==> src/rtl/force_iteration_sequencer.sv <==
// force_iteration_sequencer: drives iter_start / motion_update_start for the force loop,
// tracks ref-writeback completion, ring drain window, iteration count and a stall watchdog.
`default_nettype none

module force_iteration_sequencer #(
  parameter int NUM_CELLS     = 64,
  parameter int DRAIN_CYCLES  = NUM_CELLS,
  parameter int NUM_ITER      = 16,
  parameter int ITER_WIDTH    = $clog2(NUM_ITER + 1),
  parameter int TIMEOUT_WIDTH = 16
) (
  input  logic                  clk,
  input  logic                  rst,
  input  logic                  start,
  input  logic [NUM_CELLS-1:0]  ref_wb_issued,
  input  logic                  goto_next_ref,
  input  logic                  all_reading_done,
  input  logic                  all_filter_buffer_empty,
  input  logic [NUM_CELLS-1:0]  force_wr_enable,
  input  logic                  force_cache_input_buffer_empty,
  input  logic                  mu_done,
  output logic                  iter_start,
  output logic                  all_ref_wb_issued,
  output logic                  interconnect_empty,
  output logic                  all_force_wr_issued,
  output logic                  motion_update_start,
  output logic [ITER_WIDTH-1:0] iter_count,
  output logic                  busy,
  output logic                  done,
  output logic                  timeout
);

  localparam int DRAIN_W = $clog2(DRAIN_CYCLES + 2);
  localparam logic [DRAIN_W-1:0]    DRAIN_MAX = DRAIN_W'(DRAIN_CYCLES);
  localparam logic [ITER_WIDTH-1:0] LAST_ITER = ITER_WIDTH'(NUM_ITER - 1);

  typedef enum logic [1:0] {
    IDLE    = 2'd0,
    FORCE   = 2'd1,
    MU_WAIT = 2'd2,
    DONE    = 2'd3
  } state_t;

  state_t                   state;
  logic [NUM_CELLS-1:0]     cap;
  logic [DRAIN_W-1:0]       drain_cnt;
  logic [TIMEOUT_WIDTH-1:0] wd_cnt;

  logic start_go;
  logic force_go;
  logic mu_go;
  logic activity;

  assign busy               = (state == FORCE) || (state == MU_WAIT);
  assign interconnect_empty = all_ref_wb_issued && (drain_cnt == DRAIN_MAX);
  assign all_force_wr_issued = (force_wr_enable == '0) && force_cache_input_buffer_empty &&
                               all_filter_buffer_empty && interconnect_empty;

  assign start_go = ((state == IDLE) || (state == DONE)) && start;
  assign force_go = (state == FORCE) && all_reading_done && all_force_wr_issued;
  assign mu_go    = (state == MU_WAIT) && mu_done;
  // Any state transition or loop traffic counts as progress for the watchdog.
  assign activity = start_go || force_go || mu_go || (|ref_wb_issued) || goto_next_ref || mu_done;

  always_ff @(posedge clk) begin
    if (rst) begin
      state               <= IDLE;
      cap                 <= '0;
      drain_cnt           <= '0;
      wd_cnt              <= '0;
      all_ref_wb_issued   <= 1'b0;
      iter_start          <= 1'b0;
      motion_update_start <= 1'b0;
      iter_count          <= '0;
      done                <= 1'b0;
      timeout             <= 1'b0;
    end else begin
      iter_start          <= 1'b0;
      motion_update_start <= 1'b0;

      if (activity || !busy) begin
        wd_cnt <= '0;
      end else if (wd_cnt != '1) begin
        wd_cnt <= wd_cnt + 1'b1;
      end
      if (wd_cnt == '1) begin
        timeout <= 1'b1;
      end

      if (state == FORCE && !force_go) begin
        // A set in the same cycle as goto_next_ref survives the clear.
        cap <= (goto_next_ref ? '0 : cap) | ref_wb_issued;
        if (goto_next_ref) begin
          all_ref_wb_issued <= 1'b0;
          drain_cnt         <= '0;
        end else if ((&cap) && !all_ref_wb_issued) begin
          all_ref_wb_issued <= 1'b1;
          drain_cnt         <= '0;
        end else if (all_ref_wb_issued && drain_cnt != DRAIN_MAX) begin
          drain_cnt <= drain_cnt + 1'b1;
        end
      end else begin
        cap               <= '0;
        all_ref_wb_issued <= 1'b0;
        drain_cnt         <= '0;
      end

      case (state)
        IDLE, DONE: begin
          if (start) begin
            iter_count <= '0;
            done       <= 1'b0;
            iter_start <= 1'b1;
            state      <= FORCE;
          end
        end
        FORCE: begin
          if (force_go) begin
            motion_update_start <= 1'b1;
            state               <= MU_WAIT;
          end
        end
        MU_WAIT: begin
          if (mu_done) begin
            iter_count <= iter_count + 1'b1;
            if (iter_count == LAST_ITER) begin
              done  <= 1'b1;
              state <= DONE;
            end else begin
              iter_start <= 1'b1;
              state      <= FORCE;
            end
          end
        end
        default: state <= IDLE;
      endcase
    end
  end

endmodule

`default_nettype wire

==> config.mk <==
export PLATFORM = ihp-sg13g2
export DESIGN_NAME = force_iteration_sequencer
export DESIGN_NICKNAME = d
export VERILOG_FILES = /design/src/rtl/force_iteration_sequencer.sv
export SDC_FILE = /design/constraint.sdc
export NUM_CORES = 1
export LEC_CHECK = 0
export BUFFER_PORTS_ARGS = -buffer_cell sg13g2_buf_2
export CAP_MARGIN = 0
export CORE_ASPECT_RATIO = 0.9
export CORE_MARGIN = 22
export CORE_UTILIZATION = 55
export CTS_BUF_LIST = sg13g2_buf_2 sg13g2_buf_4 sg13g2_buf_8
export DETAILED_ROUTE_END_ITERATION = 8
export GPL_ROUTABILITY_DRIVEN = 0
export PLACE_DENSITY = 0.92
export REMOVE_ABC_BUFFERS = 1
export SYNTH_ARGS = -nofsm -noshare
export SYNTH_HDL_FRONTEND = slang
export SYNTH_SLANG_ARGS = --single-unit
==> constraint.sdc <==
create_clock -name clk -period 4 [get_ports clk]
set_input_delay 1 -clock clk [delete_from_list [all_inputs] [get_ports clk]]
set_output_delay 1 -clock clk [all_outputs]
set_load 0.01 [all_outputs]
==> flow_summary_export.csv, run 1 <==
group,metric,value,unit
run_status,status,"complete, but fails checks",
run_status,violations,"fanout limit",
setup_path,arrival,2.05,ns
drt,drc,0,
cts,cts_hold_buf,0,
setup_path,rrSetupSlack,1.90,ns
drt,detail-route-antenna-nets,0,
yosys,ys_ff_latch,99,
sta,hold_viol,0,
final_layout,area_growth_syn_to_layout,27.3,%
cts,ctsResizeCount,0,
cts,post-cts-setup-buffers,0,
global_routing,grt_pass1_wl,31.8,mm
placed_design,dp_hpwl,17.5,mm
yosys,ys_warn_count,1,
sta,max_clock_freq,328,MHz
cts,cts_tree,"done",
drt,viasPerCell,6.24,
run,cap_violations,0,
drt,wirelength,21.3,mm
yosys,yosysSeqAreaShare,54.7,%
yosys,synth_area,8860,µm²
yosys,synth_area_leaders,"dfrbpq_1 55%, a21oi_1 8.0%, nor3_1 7.5%",
cts,root_buffer,"buf_4",
sta,min_period,3.05,ns
power,leakagePower,339,nW
final_layout,final_layout_size_suffix_gt1_share,23.5,%
global_routing,busiest_layer,"Metal2",
final_layout,multi_input_area,3580,µm²
worst_hold_path,holdCritPathClass,"flip-flop to flip-flop",
cts,cts_buffer_depth,2,
sta,clock_skew,0.00520,ns
yosys,synth_top_area_cell,"dfrbpq_1",
sta,rsz0062_at_grt,"false",
setup_path,cp-start-kind,"input port",
sta,final-max-slew-violation-count,0,
global_routing,metal4_usage,0.396,%
yosys,avgSynthCellArea,17.8,µm²
drt,post_drt_wl_per_cell,27.7,µm
setup_path,worstPathRequired,3.00,ns
final_layout,seqCellArea,4850,µm²
sta,finalSetupTns,0,ns
yosys,synth_ff_type,"dfrbpq_1",
placed_design,placed_cells,740,
floorplan,die_w,178,µm
global_routing,use_metal3,14.7,%
final_layout,antenna_cells,0,
floorplan,core_area,15600,µm²
power,ir_drop,0.00456,V
floorplan,die_h,164,µm
sta,worst_slew_pin_slew,0.498,ns
cts,clock_latency,0.34,ns
final_layout,instances_no_fill,770,
floorplan,initial_utilization,56.7,%
setup_path,crit_type,"input port to primary output",
floorplan,fp.dieArea,29200,µm²
yosys,yosysTopAreaCellShare,54.7,%
cts,cts.sinks,99,
yosys,synth_cell_types,30,
power,p_per_area,184,nW/µm²
cts,cts.htree.levels,4,
global_routing,use_metal2,25.0,%
drt,drtPass1Iterations,5,
final_layout,fill_cells,673,
floorplan,tapCellCount,0,
sta,min_period_over_period,76.3,%
drt,vias,4808,
setup_path,end_kind,"primary output",
yosys,syn_inst,499,
global_routing,grt_overflow_total,0,
sta,fanout_violations,1,
final_layout,nets,895,
sta,relSlewSlack,80.1,%
global_routing,grt_max_degree,17,
global_routing,antenna_found_initial,0,
global_routing,grt_pass1_vias,4668,
sta,setup_viol_count_final,0,
cts,path_clk_slew,0.03,ns
setup_path,critPathMaxFanout,6,
floorplan,fp-row-count,31,
placed_design,portBuffers,148,
floorplan,boundaryPins,149,
yosys,synth_common_cells,"99 x dfrbpq_1, 78 x a21oi_1, 73 x nor3_1",
yosys,yosysMostFrequentCell,"dfrbpq_1",
cts,cts_buffers,17,
drt,drt_iter0_markers,263,
global_routing,grt_util_all_layers,9.69,%
cell type report:
type | instances | area share [%]
Sequential cell | 99 | 43.0
Multi-Input combinational cell | 347 | 31.7
Timing Repair Buffer | 184 | 14.2
Tie cell | 99 | 6.37
Clock buffer | 17 | 3.48
Clock inverter | 13 | 0.628
Inverter | 11 | 0.531
power breakdown:
part	switching [W]	internal (W)	total, W
clock	0.000249	0.000312	0.000561
combinational	0.0000691	0.0000554	0.000125
sequential	0.0000125	0.00138	0.00139
total	0.000331	0.00174	0.00208
logic make-up after synthesis:
logic type,count (synthesis),share of synthesized area (%)
muxes,3,0.614
xor gates and xnor gates,15,2.46
and+or+nand+nor,234,27.5
DFF,99,54.7
other,1,0.0819
AOI/OAI and AO/OA,95,9.81
buffers and inverters,52,4.79
metal layers:
| layer | vias to the layer above | part of all wire [%] | wire length (µm) |
|---|---|---|---|
| Metal1 | 2377 | - | - |
| Metal3 | 214 | 45 | 9640 |
| Metal5 | - | 0.18 | 38 |
| Metal2 | 2212 | 49 | 10400 |
| Metal4 | 5 | 5.7 | 1220 |
path summary, 6_finish.rpt:
check / start / endpoint / depth (start not counted)
max: force_wr_enable[57] / all_force_wr_issued / 6
min: wd_cnt[2] / wd_cnt[2] / 2
max reg2reg: drain_cnt[1] / cap[54] / 7
min reg2reg: wd_cnt[2] / wd_cnt[2] / 2
cells in the final DEF (no fill, tap or decap), drive strengths merged:
cell type  count
and2          11
a21o           2
or2            1
or4            5
or3            2
nor2          10
and3           5
xor2           7
tiehi         99
xnor2          8
nand3          9
nor4          49
inv           24
nor3          81
a21oi         78
nand4         27
and4          12
nand2b         4
dfrbpq        99
nand2         16
mux2           3
nor2b          2
buf          201
o21ai         15
critical path: stages:
cell and delay (ns):
buf_2 0.06, or4_1 0.20, nor4_1 0.15, nand4_1 0.36
nor3_1 0.15, buf_2 0.13
per-stage QoR:
stage | setup WS [ns] | instance area, µm² | utilization, % | total power (W) | hold WS (ns)
3_3_place_gp | 0.977 | 10800 | 69.2 | 0.00152 | 0.271
4_1_cts | 0.945 | 11300 | 72.1 | 0.00208 | 0.291
6_report | 0.948 | 11300 | 72.1 | 0.00208 | 0.290
3_5_place_dp | 0.946 | 10800 | 69.2 | 0.00152 | 0.282
2_1_floorplan | 0.0193 | 9210 | - | 0.00145 | 0.265
5_1_grt | 0.840 | 11300 | 72.1 | 0.00213 | 0.307
sequential cells by signal (all words and copies together), names as in the netlist:
name and flops:
done 1, all_ref_wb_issued 1, iter_start 1, cap 64
drain_cnt 7, motion_update_start 1, state 2, iter_count 5
timeout 1, wd_cnt 16
Note: power is estimated with default switching activity, not from simulation.
==> run 2, diff against run 1 <==
--- a/config.mk
+++ b/config.mk
@@ -9,11 +9,11 @@
 export CAP_MARGIN = 0
 export CORE_ASPECT_RATIO = 0.9
 export CORE_MARGIN = 22
-export CORE_UTILIZATION = 55
+export CORE_UTILIZATION = 54
 export CTS_BUF_LIST = sg13g2_buf_2 sg13g2_buf_4 sg13g2_buf_8
 export DETAILED_ROUTE_END_ITERATION = 8
 export GPL_ROUTABILITY_DRIVEN = 0
-export PLACE_DENSITY = 0.92
+export PLACE_DENSITY = 0.9
 export REMOVE_ABC_BUFFERS = 1
 export SYNTH_ARGS = -nofsm -noshare
 export SYNTH_HDL_FRONTEND = slang
==> constraint.sdc (replaced) <==
create_clock -name clk -period 3.14 [get_ports clk]
set_input_delay 0.785 -clock clk [delete_from_list [all_inputs] [get_ports clk]]
set_output_delay 0.785 -clock clk [all_outputs]
set_load 0.01 [all_outputs]
==> run 2 against run 1 <==
Compared with the run above:
- the flow still finishes with violations (fanout limit)
- sequential share of layout area down 0.17 points
- clock-buffer cell count unchanged
- critical path depth unchanged
- clock skew up 0.0022 ns
- non-clock buffer count up 3
- setup slack worse by 0.37 ns
- sequential power up 27%
- global-route usage down 0.20 points
- combinational power up 25%
- wire length down 2.1%
- largest power group unchanged
==> flow_summary_export.csv, run 2 (synthesis results as in run 1) <==
group,metric,value,unit
floorplan,tapCellCount,0,
floorplan,boundaryPins,149,
final_layout,nets,898,
setup_path,end_kind,"primary output",
final_layout,reg_top3,"cap (64), wd_cnt (16), drain_cnt (7)",
setup_path,cp-start-kind,"input port",
placed_design,dp_hpwl,17.3,mm
power,leakagePower,345,nW
floorplan,fp.dieArea,29600,µm²
global_routing,grt_pass1_wl,31.7,mm
cts,cts_hold_buf,0,
placed_design,dp_slack,0.535,ns
global_routing,grt_util_all_layers,9.49,%
sta,rsz0062_at_grt,"false",
setup_path,arrival,1.78,ns
cts,cts_buffer_depth,2,
placed_design,portBuffers,148,
sta,max_clock_freq,390,MHz
power,p_total,0.00264,W
sta,hold_viol,0,
final_layout,regMostFlops,"cap",
cts,cts.htree.levels,4,
cts,cts_buffers,17,
final_layout,final_layout_size_suffix_gt1_share,23.9,%
final_layout,final_cell_mix,"152 x buf_2, 99 x dfrbpq_1, 99 x tiehi, 78 x a21oi_1, 73 x nor3_1",
sta,clock_skew,0.00739,ns
sta,min_period_over_period,81.7,%
sta,worst_slew_pin_slew,0.527,ns
run,cap_violations,0,
setup_path,critPathMaxFanout,6,
drt,wirelength,20.8,mm
power,ir_drop,0.00295,V
worst_hold_path,holdCritPathClass,"flip-flop to flip-flop",
run_status,violations,"fanout limit",
sta,fanout_violations,1,
setup_path,worstPathRequired,2.35,ns
drt,wl_metal2,10.2,mm
sta,min_period,2.57,ns
cts,path_clk_slew,0.04,ns
final_layout,largest_reg_flops,64,
cts,post-cts-setup-buffers,0,
run_status,status,"complete, but fails checks",
drt,drtPass1Iterations,5,
drt,drt_iter0_markers,331,
drt,post_drt_wl_per_cell,27.0,µm
cts,cts_tree,"done",
floorplan,core_area,15800,µm²
drt,viasPerCell,6.04,
global_routing,antenna_found_initial,0,
setup_path,crit_type,"input port to primary output",
sta,setup_viol_count_final,0,
sta,final-max-slew-violation-count,0,
cts,cts.sinks,99,
final_layout,antenna_cells,0,
drt,vias,4666,
global_routing,grt_max_degree,17,
power,p_per_area,233,nW/µm²
drt,wl_metal4,1.06,mm
floorplan,fp-row-count,31,
floorplan,initial_utilization,56.1,%
drt,detail-route-antenna-nets,0,
drt,wl_metal3,9.57,mm
sta,relSlewSlack,79.0,%
final_layout,layout_commonest_cell,"buf_2",
global_routing,grt_pass1_vias,4752,
floorplan,die_h,166,µm
cts,root_buffer,"buf_4",
cts,ctsResizeCount,0,
floorplan,die_w,179,µm
drt,drc,0,
sta,timing.final.ws_setup,0.574,ns
global_routing,grt_overflow_total,0,
cts,clock_latency,0.34,ns
final_layout,area_growth_syn_to_layout,27.7,%
[run 2: cell count changes in the layout (fill, tap and decap cells not counted), sizes merged]
| cell | previous run | this run |
|---|---|---|
| buf | 201 | 204 |
[run 2: path summary, 6_finish.rpt]
| path | from | endpoint | slack (ns) | cells after the start |
|---|---|---|---|---|
| setup / recovery | force_wr_enable[10] | all_force_wr_issued | 0.57 | 6 |
| hold / removal | timeout | timeout | 0.29 | 2 |
| setup reg to reg | drain_cnt[3] | cap[12] | 1.06 | 7 |
| hold reg to reg | timeout | timeout | 0.29 | 2 |
[run 2: layout make-up]
type                            instances  area, µm²
Inverter                               11       59.9
Clock buffer                           17        392
Timing Repair Buffer                  187       1650
Multi-Input combinational cell        347       3580
Sequential cell                        99       4850
Fill cell                             707       4490
Clock inverter                         13       70.8
Tie cell                               99        719
[run 2: power breakdown]
part	switching, W	internal [W]
clock	0.000318	0.000397
combinational	0.0000852	0.0000709
sequential	0.0000157	0.00175
[run 2: critical path, cell delays in order]
cell     delay, ns
buf_2         0.06
nor4_1        0.18
and4_1        0.20
nand4_1       0.29
nor3_1        0.14
buf_2         0.12
[run 2: routing by layer]
metal	part of all wire, %	vias to the layer above	global-route usage [%]
Metal5	0.077	-	0
Metal2	49	2112	23.8
Metal4	5.1	5	0.535
Metal1	-	2376	-
Metal3	46	173	14.8
[run 2: metrics by stage]
| step | hold slack (ns) | cells | cell area (µm²) | util (%) | TNS [ns] |
|---|---|---|---|---|---|
| 2_1_floorplan | 0.265 | 556 | 9210 | - | -43.62 |
| 3_5_place_dp | 0.286 | 743 | 10900 | 68.7 | 0 |
| 4_1_cts | 0.298 | 773 | 11300 | 71.6 | 0 |
| 3_3_place_gp | 0.278 | 743 | 10900 | 68.7 | 0 |
| 6_report | 0.295 | 773 | 11300 | 71.6 | 0 |
| 5_1_grt | 0.317 | 773 | 11300 | 71.6 | 0 |
==> run 3, diff against run 2 <==
--- a/config.mk
+++ b/config.mk
@@ -9,11 +9,11 @@
 export CAP_MARGIN = 0
 export CORE_ASPECT_RATIO = 0.9
 export CORE_MARGIN = 22
-export CORE_UTILIZATION = 54
+export CORE_UTILIZATION = 49
 export CTS_BUF_LIST = sg13g2_buf_2 sg13g2_buf_4 sg13g2_buf_8
 export DETAILED_ROUTE_END_ITERATION = 8
 export GPL_ROUTABILITY_DRIVEN = 0
-export PLACE_DENSITY = 0.9
+export PLACE_DENSITY = 0.87
 export REMOVE_ABC_BUFFERS = 1
 export SYNTH_ARGS = -nofsm -noshare
 export SYNTH_HDL_FRONTEND = slang
==> constraint.sdc (replaced) <==
create_clock -name clk -period 2.1 [get_ports clk]
set_input_delay 0.525 -clock clk [delete_from_list [all_inputs] [get_ports clk]]
set_output_delay 0.525 -clock clk [all_outputs]
set_load 0.01 [all_outputs]
==> run 3 against run 2 <==
Compared with the run above:
- the flow still finishes with violations (fanout limit)
- critical path depth unchanged
- sequential cell count stayed put
- sequential share of layout area fell by 0.39 points
- combinational power up 51%
- clock-buffer cell count is the same
- register-to-register slack worse by 0.68 ns
- core utilization fell by 6.9 points
- wire length down 1.0%
- non-clock buffer count up 9
- sequential power up 50%
- highest routed layer is now Metal4
==> flow_summary_export.csv, run 3 (synthesis results as in run 1) <==
group,metric,value,unit
run_status,status,"complete, but fails checks",
run_status,violations,"fanout limit",
power,leakagePower,456,nW
power,p_per_area,347,nW/µm²
setup_path,path_buf_inv,2,
sta,setup_viol_count_final,0,
drt,viasPerCell,5.96,
final_layout,layout_commonest_cell,"buf_2",
final_layout,reg_top3,"cap (64), wd_cnt (16), drain_cnt (7)",
global_routing,antenna_found_initial,0,
sta,min_period,1.89,ns
sta,rsz0062_at_grt,"false",
floorplan,tapCellCount,0,
floorplan,core_area,17700,µm²
global_routing,grt_pass1_wl,31.3,mm
placed_design,dp_slack,0.0685,ns
setup_path,critical_path.top_delay_family,"simple AND/OR/NAND/NOR gates",
cts,path_clk_slew,0.03,ns
floorplan,fp.dieArea,31900,µm²
final_layout,area_growth_syn_to_layout,28.9,%
final_layout,fin_util,64.7,%
setup_path,crit_path_top_delay_cell,"and4_1",
cts,root_buffer,"buf_8",
global_routing,grt_pass1_vias,4669,
setup_path,crit_type,"input port to primary output",
setup_path,path_cells,"buf_2 -> nor4_1 -> and4_1 -> nand2_1 -> nor3_1 -> buf_2",
cts,cts_hold_buf,0,
sta,max_clock_freq,530,MHz
final_layout,final_cell_mix,"151 x buf_2, 99 x dfrbpq_1, 99 x tiehi, 78 x a21oi_1, 73 x nor3_1",
sta,final-max-slew-violation-count,0,
run,cap_violations,0,
floorplan,fp-row-count,33,
cts,cts_tree,"done",
global_routing,grt_overflow_total,0,
final_layout,multi_input_area,3580,µm²
setup_path,critical-path-max-stage-delay,0.23,ns
drt,drtPass1Iterations,5,
sta,relSlewSlack,88.0,%
drt,drc,0,
setup_path,cpMostUsedCell,"buf_2",
sta,worst_slew_pin_slew,0.301,ns
floorplan,boundaryPins,149,
cts,post-cts-setup-buffers,0,
cts,ctsResizeCount,0,
final_layout,fill_cells,856,
drt,drt_iter0_markers,297,
global_routing,grt_util_all_layers,8.68,%
sta,hold_viol,0,
global_routing,grt_max_degree,17,
sta,min_period_over_period,89.8,%
final_layout,seqCellArea,4850,µm²
final_layout,nets,907,
floorplan,initial_utilization,50.2,%
sta,clock_skew,0.00937,ns
setup_path,critPathMaxFanout,3,
setup_path,worstPathRequired,1.57,ns
drt,wirelength,20.6,mm
power,ir_drop,0.00313,V
cts,cts_buffer_depth,2,
cts,cts_buffers,17,
cts,clock_latency,0.23,ns
cts,cts.htree.levels,4,
setup_path,end_kind,"primary output",
setup_path,arrival,1.36,ns
sta,timing.final.ws_setup,0.215,ns
drt,detail-route-antenna-nets,0,
sta,fanout_violations,1,
setup_path,cp-start-kind,"input port",
final_layout,regMostFlops,"cap",
final_layout,antenna_cells,0,
power,p_total,0.00396,W
cts,cts.sinks,99,
worst_hold_path,holdCritPathClass,"flip-flop to flip-flop",
drt,post_drt_wl_per_cell,26.4,µm
sta,finalSetupTns,0,ns
floorplan,die_h,172,µm
floorplan,die_w,186,µm
placed_design,dp_hpwl,17.5,mm
final_layout,final_layout_size_suffix_gt1_share,23.8,%
final_layout,largest_reg_flops,64,
placed_design,portBuffers,148,
drt,vias,4662,
run 3: per-layer routing:
metal / up-vias / GRT usage (%) / part of all wire, % / routed length, µm
Metal3: 148 / 13.6 / 45 / 9330
Metal5: - / 0 / 0 / 0
Metal1: 2400 / - / - / -
Metal4: 0 / 0 / 3.4 / 706
Metal2: 2114 / 22.1 / 51 / 10600
run 3: worst reg2reg max path, stage delays in order, from the launching register on:
cell	delay [ns]
dfrbpq_1	0.21
or4_1	0.25
nor4_2	0.16
nand4_1	0.18
buf_1	0.16
nor3_1	0.15
buf_2	0.17
buf_8	0.10
buf_1	0.16
nor3_1	0.08
run 3: path summary, 6_finish.rpt:
kind,startpoint,to,slack (ns),depth (start not counted)
setup / recovery,force_wr_enable[60],all_force_wr_issued,0.21,6
hold / removal,done,done,0.28,2
setup reg to reg,drain_cnt[1],cap[37],0.38,9
hold reg to reg,done,done,0.28,2
run 3: per-stage QoR:
stage	instances	instance area (µm²)	hold slack, ns
2_1_floorplan	556	9210	0.265
3_3_place_gp	752	11000	0.277
3_5_place_dp	752	11000	0.281
4_1_cts	782	11400	0.289
5_1_grt	782	11400	0.309
6_report	782	11400	0.285
run 3: layout make-up:
class,count,area share [%]
repair buffers,196,15.3
flip-flops and latches,99,42.4
clock buffers,17,3.51
inverters,11,0.524
multi-input cells,347,31.3
tie cells,99,6.29
clock inverters,13,0.619
run 3: where the power goes:
part / switching (W) / total [W] / internal, W
clock network: 0.000466 / 0.00108 / 0.000609
logic: 0.000129 / 0.000236 / 0.000107
registers: 0.0000236 / 0.00265 / 0.00263
total: 0.000619 / 0.00396 / 0.00334
